`src/rtl/sm83_pkg.sv`:
```
// Shared SM83 types: address select, interrupt FSM states,
// interrupt sources and the interrupt vector base.
package sm83_pkg;

    typedef logic [15:0] r16_t;

    typedef enum logic [2:0] {
        ADDR_NONE = 3'd0,
        ADDR_PC   = 3'd1,
        ADDR_SP   = 3'd2,
        ADDR_HL   = 3'd3,
        ADDR_IO   = 3'd4
    } addr_sel_t;

    typedef enum logic [2:0] {
        INT_IDLE      = 3'd0,
        INT_D_WAIT0   = 3'd1,
        INT_D_WAIT1   = 3'd2,
        INT_D_PUSH_HI = 3'd3,
        INT_D_PUSH_LO = 3'd4,
        INT_D_JUMP    = 3'd5
    } int_state_t;

    typedef enum logic [2:0] {
        INT_SRC_VBLANK = 3'd0,
        INT_SRC_STAT   = 3'd1,
        INT_SRC_TIMER  = 3'd2,
        INT_SRC_SERIAL = 3'd3,
        INT_SRC_JOYPAD = 3'd4
    } int_src_t;

    localparam r16_t INT_VEC_BASE = 16'h0040;

    function automatic r16_t int_vector(input logic [2:0] idx);
        return INT_VEC_BASE + {10'b0, idx, 3'b000};
    endfunction

endpackage

```
`src/rtl/sm83_int_prio.sv`:
```
// Lowest-set-bit encoder for pending interrupts.
// Ports: req_i[4:0] pending; idx_o lowest set index; vld_o any set.
module sm83_int_prio (
    input  logic [4:0] req_i,
    output logic [2:0] idx_o,
    output logic       vld_o
);

    always_comb begin
        idx_o = 3'd0;
        for (int i = 4; i >= 0; i--) begin
            if (req_i[i]) idx_o = 3'(i);
        end
    end

    assign vld_o = |req_i;

endmodule

```
`src/rtl/sm83_int_ctl.sv`:
```
// SM83 interrupt controller: IF register, IME/EI delay, HALT and the
// 5 M-cycle dispatch (push PC, jump to vector).
// Ports: clk/rst_n (sync low), mcyc strobe, irq_in/IF access, ie,
// core ctl decodes + pc in; dispatch bus/SP/PC controls, ime, halted,
// halt_bug out. SM83_HALT_BUG_EN enables the halt_bug pulse.
module sm83_int_ctl
    import sm83_pkg::*;
(
    input  logic        clk,
    input  logic        rst_n,
    input  logic        mcyc,
    input  logic [4:0]  irq_in,
    input  logic        if_we,
    input  logic [4:0]  if_wdata,
    output logic [7:0]  if_rdata,
    input  logic [7:0]  ie,
    input  logic        instr_done,
    input  logic        ei_exec,
    input  logic        di_exec,
    input  logic        reti_exec,
    input  logic        halt_exec,
    input  logic [15:0] pc,
    output logic        dsp_active,
    output logic [2:0]  addr_sel,
    output logic        sp_dec,
    output logic        bus_wr,
    output logic [7:0]  bus_wdata,
    output logic        pc_load,
    output logic [15:0] pc_vec,
    output logic        ime,
    output logic        halted,
    output logic        halt_bug
);

    logic [4:0] if_q, if_d;
    logic       ime_q, ime_d;
    logic       ei_pend_q, ei_pend_d;
    logic       halted_q, halted_d;

    int_state_t state_q;
    addr_sel_t  addr_sel_q;
    logic       sp_dec_q, bus_wr_q, pc_load_q;
    logic [7:0] bus_wdata_q;
    r16_t       pc_vec_q;
    logic [2:0] idx_q;
    logic       idx_vld_q;

    logic [4:0] pending;
    logic [2:0] prio_idx;
    logic       prio_vld;
    logic       in_idle, ctl_ok, dsp_start;
    logic       unused_ie;

    assign unused_ie = &{1'b0, ie[7:5]};
    assign pending   = ie[4:0] & if_q;
    assign in_idle   = (state_q == INT_IDLE);
    assign ctl_ok    = instr_done && in_idle;
    assign dsp_start = ctl_ok && ime_q && (|pending);

    sm83_int_prio u_prio (
        .req_i (pending),
        .idx_o (prio_idx),
        .vld_o (prio_vld)
    );

    always_comb begin
        if_d      = if_q;
        ime_d     = ime_q;
        ei_pend_d = ei_pend_q;
        halted_d  = halted_q;
        if (if_we) if_d = if_wdata;
        if (state_q == INT_D_JUMP && idx_vld_q)
            if_d = if_d & ~(5'b00001 << idx_q);
        // a new request beats any clear in the same cycle
        if_d = if_d | irq_in;
        if (ctl_ok) begin
            if (ei_pend_q) begin
                ime_d     = 1'b1;
                ei_pend_d = 1'b0;
            end
            if (ei_exec)   ei_pend_d = 1'b1;
            if (reti_exec) ime_d = 1'b1;
            if (di_exec) begin
                ime_d     = 1'b0;
                ei_pend_d = 1'b0;
            end
        end
        if (dsp_start) ime_d = 1'b0;
        // HALT with something already pending never sleeps
        if (|pending)
            halted_d = 1'b0;
        else if (instr_done && halt_exec)
            halted_d = 1'b1;
    end

    always_ff @(posedge clk) begin
        if (!rst_n) begin
            if_q      <= '0;
            ime_q     <= 1'b0;
            ei_pend_q <= 1'b0;
            halted_q  <= 1'b0;
        end else if (mcyc) begin
            if_q      <= if_d;
            ime_q     <= ime_d;
            ei_pend_q <= ei_pend_d;
            halted_q  <= halted_d;
        end
    end

    // outputs are registered for the state being entered
    always_ff @(posedge clk) begin
        if (!rst_n) begin
            state_q     <= INT_IDLE;
            addr_sel_q  <= ADDR_NONE;
            sp_dec_q    <= 1'b0;
            bus_wr_q    <= 1'b0;
            bus_wdata_q <= 8'h00;
            pc_load_q   <= 1'b0;
            pc_vec_q    <= 16'h0000;
            idx_q       <= 3'd0;
            idx_vld_q   <= 1'b0;
        end else if (mcyc) begin
            addr_sel_q <= ADDR_NONE;
            sp_dec_q   <= 1'b0;
            bus_wr_q   <= 1'b0;
            pc_load_q  <= 1'b0;
            unique case (state_q)
                INT_IDLE: begin
                    if (dsp_start) state_q <= INT_D_WAIT0;
                end
                INT_D_WAIT0: begin
                    state_q  <= INT_D_WAIT1;
                    sp_dec_q <= 1'b1;
                end
                INT_D_WAIT1: begin
                    state_q     <= INT_D_PUSH_HI;
                    addr_sel_q  <= ADDR_SP;
                    bus_wr_q    <= 1'b1;
                    bus_wdata_q <= pc[15:8];
                    sp_dec_q    <= 1'b1;
                end
                INT_D_PUSH_HI: begin
                    state_q     <= INT_D_PUSH_LO;
                    addr_sel_q  <= ADDR_SP;
                    bus_wr_q    <= 1'b1;
                    bus_wdata_q <= pc[7:0];
                end
                INT_D_PUSH_LO: begin
                    // late sample: a request can still win here
                    state_q   <= INT_D_JUMP;
                    pc_load_q <= 1'b1;
                    pc_vec_q  <= prio_vld ? int_vector(prio_idx) : 16'h0000;
                    idx_q     <= prio_idx;
                    idx_vld_q <= prio_vld;
                end
                INT_D_JUMP: begin
                    state_q <= INT_IDLE;
                end
                default: state_q <= INT_IDLE;
            endcase
        end
    end

`ifdef SM83_HALT_BUG_EN
    logic halt_bug_q;

    always_ff @(posedge clk) begin
        if (!rst_n)
            halt_bug_q <= 1'b0;
        else if (mcyc)
            halt_bug_q <= instr_done && halt_exec && !ime_q && (|pending);
    end

    assign halt_bug = halt_bug_q;
`else
    assign halt_bug = 1'b0;
`endif

    assign if_rdata   = {3'b111, if_q};
    assign dsp_active = !in_idle;
    assign addr_sel   = addr_sel_q;
    assign sp_dec     = sp_dec_q;
    assign bus_wr     = bus_wr_q;
    assign bus_wdata  = bus_wdata_q;
    assign pc_load    = pc_load_q;
    assign pc_vec     = pc_vec_q;
    assign ime        = ime_q;
    assign halted     = halted_q;

endmodule

```
`config.mk`:
```
export PLATFORM = ihp-sg13g2
export DESIGN_NAME = sm83_int_ctl
export DESIGN_NICKNAME = d
export VERILOG_FILES = /design/src/rtl/sm83_pkg.sv /design/src/rtl/sm83_int_prio.sv /design/src/rtl/sm83_int_ctl.sv
export SDC_FILE = /design/constraint.sdc
export NUM_CORES = 1
export LEC_CHECK = 0
export BUFFER_PORTS_ARGS = -buffer_cell sg13g2_buf_2
export CORE_MARGIN = 20
export CORE_UTILIZATION = 45
export CTS_CLUSTER_SIZE = 5
export DETAILED_ROUTE_END_ITERATION = 6
export GPL_TIMING_DRIVEN = 0
export MAX_ROUTING_LAYER = Metal4
export PLACE_DENSITY = 0.87
export SYNTH_ARGS = -nofsm -noshare
export SYNTH_HDL_FRONTEND = slang
export SYNTH_SLANG_ARGS = --single-unit
```
`constraint.sdc`:
```
create_clock -name clk -period 0.97 [get_ports clk]
set_input_delay 0.0485 -clock clk [delete_from_list [all_inputs] [get_ports clk]]
set_output_delay 0.0485 -clock clk [all_outputs]
set_load 0.005 [all_outputs]
```
* Word level (Yosys, flattened, before mapping)
Cells that the tools add are included.
** Word-level totals
- Logic and storage cells :: 69
- Register bits after elaboration :: 45
- Output and inout bits :: 42
- Input bits :: 43
** Cells by class
- Equal/unequal tests :: 6
- Bitwise gates (word level) :: 4
- Reduce and logical (&&, ||, !) cells :: 20
- Shift operators :: 1
- Mux-type cells :: 24
- Add/subtract/negate cells :: 1
** Operator list (number)
- 3-bit 2-to-1 mux :: 6
- 8-bit case mux with 2 select lines :: 1
- 3-bit case mux with 5 select lines :: 1
- 1-bit 2-to-1 mux :: 12
- 5-bit bitwise AND :: 2
- 5-bit 2-to-1 mux :: 2
- 2-bit AND reduction :: 5
- 7-bit by 6-bit adder with 8-bit output (first input constant) :: 1
- 8-bit 2-to-1 mux :: 1
- 3-bit by 2-bit equality test with 1-bit output (second input constant) :: 2
- 3-bit equality test (second input constant) :: 2
- 2-bit nonzero test :: 3
- 1-bit logical AND :: 5
- 5-bit inverter :: 1
- 5-bit bitwise OR :: 1
- 5-bit OR reduction :: 1
- 1-bit by 3-bit left shift with 5-bit output (first input constant) :: 1
- 4-bit nonzero test :: 1
- 2-bit OR reduction :: 2
- 3-bit by 1-bit equality test with 1-bit output (second input constant) :: 1
- 3-bit zero test :: 1
- 3-bit AND reduction :: 1
- 2-bit 2-to-1 mux :: 1
- 2-bit by 1-bit inequality test with 1-bit output (second input constant) :: 1
- 1-bit zero test :: 1

* Longest topological paths before layout
Gate-level depths: netlist (run 1).
- Depth in word-level cells :: 8
- Gate-level depth with buffers :: 6
- Depth with buffers taken out :: 4

* Hierarchy
A second synthesis (run 1) with hierarchy kept.
** Unflattened totals
- Cell total of the unflattened synthesis :: 211
- Area, all modules :: 3195.0 um^2
** By module, submodules not included
- sm83_int_ctl :: area an instance 3115.2 um^2, sequential area each 1420.7 um^2, cells an instance 203, times used 1
- sm83_int_prio :: area an instance 79.8 um^2, sequential area each 0.0 um^2, cells an instance 8, times used 1

* Least setup slack after synthesis (run 1)
OpenSTA, ideal clock, no wires.
- Path type :: register to register
- Start :: register state_q[2]
- End :: register idx_q[2]
- Clock period less this slack :: 0.886 ns
- Buffers on the path :: 1
- Data arrival time :: 0.764 ns
- Cell stages (with the launch flop) :: 6
- Data required time :: 0.848 ns
- Path slack :: 0.084 ns
- Setup time :: 0.122 ns
- Cells stage by stage :: dfrbpq_1 > nor2b_1 > and2_1 > buf_2 > mux2_1 > nor2_1
** On the way
- Cells in the longest elaborated chain, start to end :: 2
** Ends and longest elaborated chain
- from (decl) :: RTL line sm83_int_ctl.sv:40 : int_state_t state_q;
- from (signal assigned) :: RTL line sm83_int_ctl.sv:113 : state_q <= INT_IDLE;
- from (signal assigned) :: RTL line sm83_int_ctl.sv:129 : if (dsp_start) state_q <= INT_D_WAIT0;
- from (signal assigned) :: RTL line sm83_int_ctl.sv:132 : state_q <= INT_D_WAIT1;
- 3-bit equality test :: RTL line sm83_int_ctl.sv:127 : unique case (state_q)
- 2-bit AND reduction (no source line)
- to (signal assigned) :: RTL line sm83_int_ctl.sv:153 : idx_q <= prio_idx;
- to (decl) :: RTL line sm83_int_ctl.sv:45 : logic [2:0] idx_q;
No other way between the ends.
A chain may end at the register's enable or synchronous reset.

* Final worst setup path (run 1)
- Start :: register state_q[0]
- End :: register ime_q, in the netlist ime
** On the way
- Cells in the longest elaborated chain, start to end :: 6
- Elaborated cells on any way between the ends :: 8
- Those cells by class :: mux (1); reduce/logical (7)
** Ends and longest elaborated chain
- 3-bit zero test * :: RTL line sm83_int_ctl.sv:56 : assign in_idle = (state_q == INT_IDLE);
- 1-bit logical AND * :: RTL line sm83_int_ctl.sv:57 : assign ctl_ok = instr_done && in_idle;
- 1-bit logical AND (2 in series) :: RTL line sm83_int_ctl.sv:58 : assign dsp_start = ctl_ok && ime_q && (|pending);
- 4-bit nonzero test (no source line) or 2-bit nonzero test (tied branches)
- 3-bit AND reduction (no source line)
- to (signal assigned) :: RTL line sm83_int_ctl.sv:104 : ime_q <= ime_d;
- to (decl) :: RTL line sm83_int_ctl.sv:36 : logic ime_q, ime_d;
Mark *: on every way between the ends. The rest lies on a longest branch, timed or not.

==> results of run 1 <==
[worst register-to-register path, stage by stage (launching register included)]
cell and delay, ns:
dfrbpq_2 0.22, buf_16 0.09, nor2b_2 0.08, nand3_1 0.16
buf_2 0.13, o21ai_1 0.11, a21oi_2 0.07
[cell families (layout without fill, tap and decap cells)]
kind of cell / Yosys count / after routing
DFF: 26 / 26
and+or+nand+nor: 72 / 72
other: 2 / 44
buffers and inverters: 41 / 123
muxes: 10 / 10
AOI/OAI and AO/OA: 41 / 41
xor gates and xnor gates: 1 / 1
[placed cells by master, fill, tap and decap left out, drive strengths merged, types with 2 or more instances in the layout]
| cell | synthesis | routed |
|---|---|---|
| nand2 | 12 | 12 |
| inv | 13 | 15 |
| tiehi | 1 | 29 |
| buf | 28 | 108 |
| mux2 | 10 | 10 |
| a221oi | 6 | 6 |
| nand2b | 3 | 3 |
| tielo | 1 | 15 |
| a21oi | 6 | 6 |
| nor4 | 2 | 2 |
| o21ai | 23 | 23 |
| and2 | 4 | 4 |
| nor2 | 30 | 30 |
| nand3 | 4 | 4 |
| dfrbpq | 26 | 26 |
| nand4 | 3 | 3 |
| a22oi | 6 | 6 |
| nor2b | 4 | 4 |
| or2 | 4 | 4 |
| nand3b | 3 | 3 |
[per-layer routing]
layer | up-vias | track usage [%] | wire length, microns
Metal1 | 857 | - | -
Metal2 | 684 | 18.7 | 4260
Metal3 | 39 | 10.1 | 2950
Metal4 | 0 | 0 | 112
Metal5 | - | - | 0
[timing repair]
action | 4_1_cts | 5_1_grt
setup buffers | 6 | 2
pin swaps | 4 | 6
gates resized for setup | 20 | 8
endpoints found under the setup margin | 20 | 18
[flip-flops by register name, summed over array words and instances, names as in the netlist]
signal / flops
sp_dec: 1
ime: 1
if_q: 5
pc_load: 1
idx_vld_q: 1
bus_wdata: 8
state_q: 3
addr_sel: 1
halted: 1
pc_vec: 2
idx_q: 1
ei_pend_q: 1
[area by class of cell]
| type | count | area [sq um] |
|---|---|---|
| timing repair buffer | 77 | 771 |
| fill | 323 | 1960 |
| clock inverter | 2 | 10.9 |
| tie | 44 | 319 |
| clock buffer | 5 | 72.6 |
| multi-input combinational | 124 | 1270 |
| buffer | 26 | 229 |
| inverter | 13 | 70.8 |
| sequential | 26 | 1280 |
[worst max-delay path by stage]
stage | startpoint | cells past startpoint | end
4_1_cts | state_q[1]$_SDFFE_PN0P_ | 6 | ime$_SDFFE_PN0P_
5_1_grt | state_q[0]$_SDFFE_PN0P_ | 6 | ime$_SDFFE_PN0P_
3_5_place_dp | state_q[1]$_SDFFE_PN0P_ | 7 | bus_wdata[7]$_SDFFE_PN0P_
3_3_place_gp | state_q[2]$_SDFFE_PN0P_ | 4 | if_q[1]$_SDFFE_PN0P_
6_report | state_q[0]$_SDFFE_PN0P_ | 6 | ime$_SDFFE_PN0P_
2_1_floorplan | state_q[2]$_SDFFE_PN0P_ | 5 | idx_q[2]$_SDFFE_PN0P_
[through the flow]
step | setup slack [ns] | utilization [%] | instances | total power, uW
floorplan | 0.0835 | - | 235 | 1600
global placement | -0.0407 | 62.0 | 298 | 1690
detailed placement | -0.191 | 62.8 | 305 | 1700
CTS | 0.00257 | 66.9 | 317 | 2120
global route | -0.0726 | 67.2 | 317 | 2200
finish | 0.00292 | 67.2 | 317 | 2130
[where the power goes]
group | internal, uW | switching (uW) | total [uW]
combinational | 105 | 115 | 220
sequential | 1470 | 11.6 | 1480
clock | 197 | 229 | 426
total | 1770 | 355 | 2130
==> metrics, run 1 <==
CTS clk-pin slew, worst paths 0.05 ns; final RePlAce weighted congestion 0.682; # diodes 0; compound-cell area share of the yosys netlist 14.6%; count leader, synth nor2_1; CP Class reg -> reg; Finished Cell Area 4030 sq um; YS warnings 1; Syn Std Cell Area 2840 sq um; VDD IR-drop max 3940 uV; area share of xor/xnor cells in the synthesized design 0.512%; CP Capture Type register; tap cell count 0; hold_buf cts 0; top-area cell type share of the netlist area 44.9%; Sum Neg Setup Slack 0 ns; final wirelength 7.32 mm; dominant cell type by area after synthesis dfrbpq_1; RR Endpoint ime$_SDFFE_PN0P_; DRC viols 0; Die Y-Extent 119 microns; initial antenna violation count 0; largest family of logic cells by synthesized area simple AND/OR/NAND/NOR gates; synth unique cells 29; pin count of the biggest net entering global routing 9; Starting Density 47.4%; R2R Setup Slk 0.003 ns; Critical Path RT 1.05 ns; Yosys reg bits 26; GRT overflow 0; Tmin final 0.967 ns; slowest cell on the critical path dfrbpq_2; core area 5990 sq um; Synth top cells by count nor2_1 (29), dfrbpq_1 (26), buf_1 (23), o21ai_1 (23), inv_1 (13); final hold violation count 0; Vias 1580; FP Rows 20; H-tree depth 2; DP HPWL 5.71 mm; crit-path cells buf_16, nor2b_2, nand3_1, buf_2, o21ai_1, a21oi_2; Pwr Density 528 nW/um^2; Worst Tran Pin Value 0.201 ns; top fanout value on the critical path 8; Bufs on Longest Clock Path 2; LEAKAGE 0.142 uW; CTS tree built; Hold Path Origin ei_exec; Seq/Total Area, Yosys 44.9%; Ports 85; Final Slew Violations 0; Worst Setup Start Kind register; kind of cell adding the most delay to the critical path simple AND/OR/NAND/NOR gates; Final Hold Slack 0.0374 ns; CTS sink cnt 26; CTS root buf buf_4; post-synthesis simple-gate area fraction 22.0%; IO Port Bufs 63; Min-Delay Path Depth 3; Area Growth Syn to Fin 42.0%; RSZ-0062 raised after global routing true; Hold WC Path Type in -> reg; post-DR wirelength/cell 23.1 microns; Critical Path AT 1.04 ns; ys flop type dfrbpq_1; Worst Skew 0.00271 ns; Rel. slew slack 92.0%; status finished clean; Post-Synthesis Cells 193; WP buf/inv 2; Placed Area 3760 sq um; CTS buffer count 5; final net count 360; vias in the first global route 1606; routed vias/inst 4.98; share of layout cells above drive strength 1 28.4%; worst-skew pair later-pin latency 0.19 ns; Post-DRT Antenna Nets 0; worst r2r path cells 6; Die Area 14300 sq um; Synth area leaders dfrbpq_1 (45%), nor2_1 (7.4%), o21ai_1 (7.4%); drt first pass iters 4; Horiz. Die Dim 119 microns; Finish-stage setup viols 0; Worst Hold Path EP ei_pend_q$_SDFFE_PN0P_; first-pass GRT wire length 10.9 mm; Max stage delay on crit path 0.22 ns; fin crit share 99.7%; Starting DRT DRC Count 59; GR Util All Layers 9.65%; max cap viols 0; max-fanout violation count 0; mux share of post-synthesis cell area 6.40%; max frequency 1030 MHz; worst r2r src state_q[0]$_SDFFE_PN0P_; Syn Area/Cell 14.7 sq um
Note: power is estimated with default switching activity, not from simulation.
==> run 2: changes to the inputs <==
Clock period 0.97 ns to 1 ns, I/O delays scaled along.
==> run 2 against run 1 <==
Non-clock buffer count rose by 1. Critical path type unchanged. Maximum frequency is 1.7% lower. Hold slack worse by 0.0039 ns.
==> metrics, run 2 (synthesis results as in run 1) <==
status finished clean; Vias 1582 (+0.13%); LEAKAGE 0.143 uW (+0.29%); Sum Neg Setup Slack 0 ns (unchanged); DRC viols 0 (unchanged); final wirelength 7.21 mm (-1.6%); dpl ws -0.161 ns (+0.0300 ns); core area 5990 sq um (unchanged); Bufs on Longest Clock Path 2 (unchanged); IO Port Bufs 63 (unchanged); Max stage delay on crit path 0.25 ns (+0.03 ns); Final Hold Slack 0.0335 ns (-0.00393 ns); CTS clk-pin slew, worst paths 0.05 ns (about the same); Horiz. Die Dim 119 microns (unchanged); switch share 16.6% (-0.059 points); fin crit share 98.4% (-1.3 points); VDD IR-drop max 6510 uV (+65%); Post-DRT Antenna Nets 0 (unchanged); # diodes 0 (unchanged); Worst Setup Start Kind register; final core utilization 66.8% (-0.42 points); RSZ-0062 raised after global routing true; Hold WC Path Type in -> reg; Worst Skew 0.00231 ns (-0.000396 ns); sequential share of power 69.7% (about the same); pin count of the biggest net entering global routing 9 (unchanged); WP buf/inv 1 (-1); Logic pwr share 10.2% (about the same); Internal Power 1720 uW (-3.1%); GRT overflow 0 (unchanged); DP HPWL 5.71 mm (unchanged); Die Y-Extent 119 microns (unchanged); H-tree depth 2 (unchanged); Rel. slew slack 92.1% (about the same); CTS tree built; CTS sink cnt 26 (unchanged); final hold violation count 0 (unchanged); CP Capture Type register; clock power share 20.0% (about the same); max-fanout violation count 0 (unchanged); GR Util All Layers 9.50% (-0.15 points); final RePlAce weighted congestion 0.682 (unchanged); final setup margin 0.0165 ns (+0.0135 ns); top fanout value on the critical path 8 (unchanged); Finish-stage setup viols 0 (unchanged); max frequency 1020 MHz (-1.7%); Tmin final 0.984 ns (+0.0165 ns); Sw Pwr 342 uW (-3.5%); Starting DRT DRC Count 59 (unchanged); Starting Density 47.4% (unchanged); Placed Area 3760 sq um (unchanged); Area Growth Syn to Fin 41.1%; CTS root buf buf_4; Final Slew Violations 0 (unchanged); Die Area 14300 sq um (unchanged); vias in the first global route 1601 (-0.31%); CTS buffer count 5 (unchanged); tap cell count 0 (unchanged); Pwr Density 515 nW/um^2 (-2.5%); post-DR wirelength/cell 22.7 microns (-1.9%); Ports 85 (unchanged); slowest cell on the critical path or4_1; drt first pass iters 4 (unchanged); max cap viols 0 (unchanged); kind of cell adding the most delay to the critical path simple AND/OR/NAND/NOR gates; routed vias/inst 4.97 (-0.19%); crit-path cells buf_8, nor2b_2, nand3_1, or4_1, a21oi_2; share of layout cells above drive strength 1 28.0% (-0.40 points); Finished Cell Area 4000 sq um (-0.63%); Critical Path AT 1.06 ns (+0.02 ns); number of flip-flops in the largest register 8 (unchanged); initial antenna violation count 0 (unchanged); most common cell after layout, fill and taps aside buf_2; Worst Tran Pin Value 0.199 ns (-0.00204 ns); Critical Path RT 1.07 ns (+0.02 ns); FP Rows 20 (unchanged); most frequent cells in the layout buf_2 (65), buf_1 (33), nor2_1 (29), tiehi (29); first-pass GRT wire length 10.7 mm (-1.3%); CP Class reg -> reg; worst-skew pair later-pin latency 0.19 ns (about the same); final net count 361 (+0.28%)
[run 2: cell type report]
| class | instances | area (sq um) |
|---|---|---|
| multi-input cells | 124 | 1270 |
| repair buffers | 78 | 755 |
| clock buffers | 5 | 72.6 |
| inverters | 13 | 70.8 |
| flip-flops and latches | 26 | 1280 |
| tie cells | 44 | 319 |
| fillers | 322 | 1990 |
| clock inverters | 2 | 10.9 |
| plain buffers | 26 | 220 |
[run 2: worst min-delay path: stages]
cell,delay (ns)
buf_2,0.06
nand3b_1,0.04
a21oi_1,0.05
[run 2: final timing paths]
path | startpoint | endpoint | slack, ns | depth (start not counted)
max | state_q[0]$_SDFFE_PN0P_ | ime$_SDFFE_PN0P_ | 0.02 | 5
min | ei_exec | ei_pend_q$_SDFFE_PN0P_ | 0.03 | 3
max reg2reg | state_q[0]$_SDFFE_PN0P_ | ime$_SDFFE_PN0P_ | 0.02 | 5
min reg2reg | ei_pend_q$_SDFFE_PN0P_ | ei_pend_q$_SDFFE_PN0P_ | 0.30 | 2
[run 2: power groups by stage]
stage	Combinational, uW	Clock (uW)	Sequential [uW]
after floorplan	100	0	1450
after global placement	189	0	1450
after detailed placement	196	0	1460
after CTS	199	422	1440
after global routing	236	456	1440
final	211	413	1440
[run 2: stage by stage]
step / power (uW) / instances
after floorplan: 1550 / 235
after global placement: 1640 / 298
after detailed placement: 1650 / 305
after CTS: 2060 / 315
after global routing: 2130 / 318
final: 2060 / 318
[run 2: routing by layer]
| layer | routed length [microns] | global-route usage, % | up-vias |
|---|---|---|---|
| Metal1 | - | - | 863 |
| Metal2 | 4070 | 18.4 | 680 |
| Metal3 | 2940 | 9.94 | 39 |
| Metal4 | 207 | 0 | 0 |
| Metal5 | 0 | - | - |
[run 2: what timing repair did]
item | CTS | global route
pin swaps | 2 | 6
endpoints found under the setup margin | 19 | 18
hold buffers | 0 | 0
resized for setup | 13 | 12
setup buffers | 3 | 5
==> run 3: changes to the inputs <==
Settings changed: ABC_AREA set to 1, CTS_BUF_LIST set to sg13g2_buf_8 sg13g2_buf_16.
==> run 3 against run 2 <==
Clock skew down 0.0012 ns. Total power up 24%. Cell count up 3.8%. Highest routed layer unchanged.
==> metrics, run 3 <==
RR Endpoint bus_wdata[6]$_SDFFE_PN0P_; Yosys reg bits 26 (unchanged); Syn Area/Cell 13.6 sq um (-7.7%); Synth top cells by count a21oi_1 (31), dfrbpq_1 (26), nand2_1 (26); ys flop type dfrbpq_1; Die Y-Extent 119 microns (-0.34%); CP Depth 8 (+3); synth unique cells 23 (-21%); dominant cell type by area after synthesis dfrbpq_1; count leader, synth a21oi_1; fin crit share 94.4% (-4.0 points); first-pass GRT wire length 10.6 mm (-1.4%); final wirelength 6.99 mm (-3.1%); post-DR wirelength/cell 21.2 microns (-6.6%); DRC viols 0 (unchanged); Worst Skew 0.00108 ns (-0.00123 ns); Syn Std Cell Area 2810 sq um (-1.0%); FP Rows 20 (unchanged); Area Growth Syn to Fin 41.4%; GR Util Metal3 9.68% (-0.27 points); post-synthesis simple-gate area fraction 21.4% (-0.61 points); # diodes 0 (unchanged); Worst Setup Start Kind register; Setup crit start state_q[2]$_SDFFE_PN0P_; pin count of the biggest net entering global routing 9 (unchanged); Bufs on Longest Clock Path 2 (unchanged); Worst Tran Pin Value 0.215 ns (+0.0161 ns); grt Metal4 use 0% (unchanged); RSZ-0062 raised after global routing true; Hold WC Path Type in -> reg; gr busiest metal Metal2; initial antenna violation count 0 (unchanged); YS warnings 1 (unchanged); status finished clean; Seq/Total Area, Yosys 45.4% (+0.46 points); worst-skew pair later-pin latency 0.14 ns (-0.05 ns); largest family of logic cells by synthesized area simple AND/OR/NAND/NOR gates; CTS sink cnt 26 (unchanged); Starting Density 47.2% (-0.20 points); final hold violation count 0 (unchanged); GRT overflow 0 (unchanged); Placed Cells incl. Taps 319 (+4.6%); compound-cell area share of the yosys netlist 18.7% (+4.0 points); CTS root buf buf_8; kind of cell adding the most delay to the critical path buffers and inverters; Critical Path RT 1.00 ns (-0.07 ns); GR Util All Layers 9.61% (+0.10 points); routed vias/inst 4.86 (-2.4%); Max stage delay on crit path 0.20 ns (-0.05 ns); Horiz. Die Dim 119 microns (-0.34%); H-tree depth 2 (unchanged); Vias 1603 (+1.3%); Final Slew Violations 0 (unchanged); LEAKAGE 0.147 uW (+2.6%); Synth area leaders dfrbpq_1 (45%), a21oi_1 (10%), nand2_1 (6.7%); Ports 85 (unchanged); Placed Area 3730 sq um (-0.82%); Critical Path AT 0.95 ns (-0.11 ns); CP endpoint bus_wdata[6]$_SDFFE_PN0P_; Rel. slew slack 91.4% (-0.64 points); final net count 373 (+3.3%); most common cell after layout, fill and taps aside buf_2; Finished Cell Area 3970 sq um (-0.82%); top fanout value on the critical path 8 (unchanged); dpl ws -0.184 ns (-0.0227 ns); crit-path cells inv_4, nand3_1, buf_2, buf_8, inv_4, buf_8, nand2_1, a221oi_1; VDD IR-drop max 8690 uV (+34%); worst r2r path cells 8 (+3); CTS buffer count 5 (unchanged); Post-Synthesis Cells 207 (+7.3%); area share of xor/xnor cells in the synthesized design 0% (-0.51 points); vias in the first global route 1618 (+1.1%); non-filler cells, final 330 (+3.8%); core area 5950 sq um (-0.61%); slowest cell on the critical path dfrbpq_2; grt Metal2 use 19.1% (+0.70 points); Post-DRT Antenna Nets 0 (unchanged); Tmin final 0.944 ns (-0.0399 ns); FILL cells 308 (-4.3%); drt first pass iters 4 (unchanged); most frequent cells in the layout buf_2 (65), a21oi_1 (31), buf_1 (31); CP Capture Type register; max-fanout violation count 0 (unchanged); CP Class reg -> reg; Finish-stage setup viols 0 (unchanged); max frequency 1060 MHz (+4.2%); CTS clk-pin slew, worst paths 0.03 ns (-0.02 ns); max cap viols 0 (unchanged); IO Port Bufs 62 (-1.6%); tap cell count 0 (unchanged); CTS tree built; R2R Setup Slk 0.06 ns (+0.04 ns); mux share of post-synthesis cell area 0% (-6.4 points); share of layout cells above drive strength 1 28.5% (+0.50 points); Starting DRT DRC Count 96 (+63%); worst r2r src state_q[2]$_SDFFE_PN0P_; DP HPWL 5.75 mm (+0.61%); final RePlAce weighted congestion 0.701 (+2.7%); WP buf/inv 5 (+4); Die Area 14200 sq um (-0.69%); top-area cell type share of the netlist area 45.4% (+0.46 points); Pwr Density 644 nW/um^2 (+25%); final setup margin 0.0563 ns (+0.0399 ns); number of flip-flops in the largest register 8 (unchanged); Final Hold Slack 0.0895 ns (+0.0560 ns)
run 3: cell types whose count changed in the layout (fill, tap and decap cells not counted), sizes merged, moves of 3 or more:
cell	before	now
mux2	10	0
a22oi	6	0
nor3	0	4
nor2	30	12
or2	4	0
nand2b	3	10
nand2	12	30
inv	15	30
nand3b	3	0
o21ai	23	14
a21oi	6	31
and2	4	0
run 3: area by class of cell:
| cell class | count | area, sq um | area share (%) |
|---|---|---|---|
| Timing Repair Buffer | 74 | 691 | 17.4 |
| Multi-Input combinational cell | 123 | 1150 | 28.9 |
| Clock buffer | 5 | 118 | 2.97 |
| Tie cell | 44 | 319 | 8.05 |
| Inverter | 28 | 165 | 4.16 |
| Sequential cell | 26 | 1280 | 32.2 |
| Buffer | 28 | 238 | 5.99 |
| Clock inverter | 2 | 10.9 | 0.274 |
run 3: per-layer routing:
layer | wire length (microns) | vias to the layer above
Metal1 | - | 885
Metal5 | 0 | -
Metal4 | 158 | 0
Metal3 | 2740 | 33
Metal2 | 4090 | 685
run 3: cells by family after synthesis:
family          Yosys count
other cells               2
compound gates           53
buf+inv                  56
simple gates             70
flops                    26
run 3: worst min path at each step:
stage | slack (ns) | end | depth (start not counted) | startpoint
finish | 0.09 | bus_wdata[3]$_SDFFE_PN0P_ | 3 | pc[3]
global route | 0.09 | bus_wdata[2]$_SDFFE_PN0P_ | 3 | pc[2]
CTS | 0.08 | bus_wdata[3]$_SDFFE_PN0P_ | 3 | pc[3]
detailed placement | 0.24 | bus_wdata[3]$_SDFFE_PN0P_ | 3 | pc[3]
global placement | 0.24 | bus_wdata[0]$_SDFFE_PN0P_ | 3 | pc[0]
floorplan | 0.14 | if_q[3]$_SDFFE_PN0P_ | 2 | rst_n
run 3: report_power, final:
group / total [uW] / internal [uW] / switching, uW
Sequential: 1540 / 1500 / 36.0
Clock: 629 / 375 / 253
Combinational: 389 / 184 / 206
run 3: repair_timing:
| item | 4_1_cts | 5_1_grt |
|---|---|---|
| endpoints found under the setup margin | 11 | 12 |
| setup buffers | 0 | 4 |
| hold buffers | 0 | 0 |
| pin swaps | 0 | 2 |
| gates resized for setup | 8 | 11 |
run 3: metrics by stage:
stage | setup TNS, ns | util, % | total power [uW]
after global placement | 0 | 61.7 | 1890
after detailed placement | -1.44 | 62.7 | 1910
after floorplan | 0 | - | 1750
after CTS | -0.00174 | 65.3 | 2540
final | 0 | 66.7 | 2560
after global routing | -0.0577 | 66.7 | 2660
run 3: worst min-delay path, stage by stage:
cell	delay, ns
buf_2	0.06
nand2_1	0.03
a221oi_1	0.06
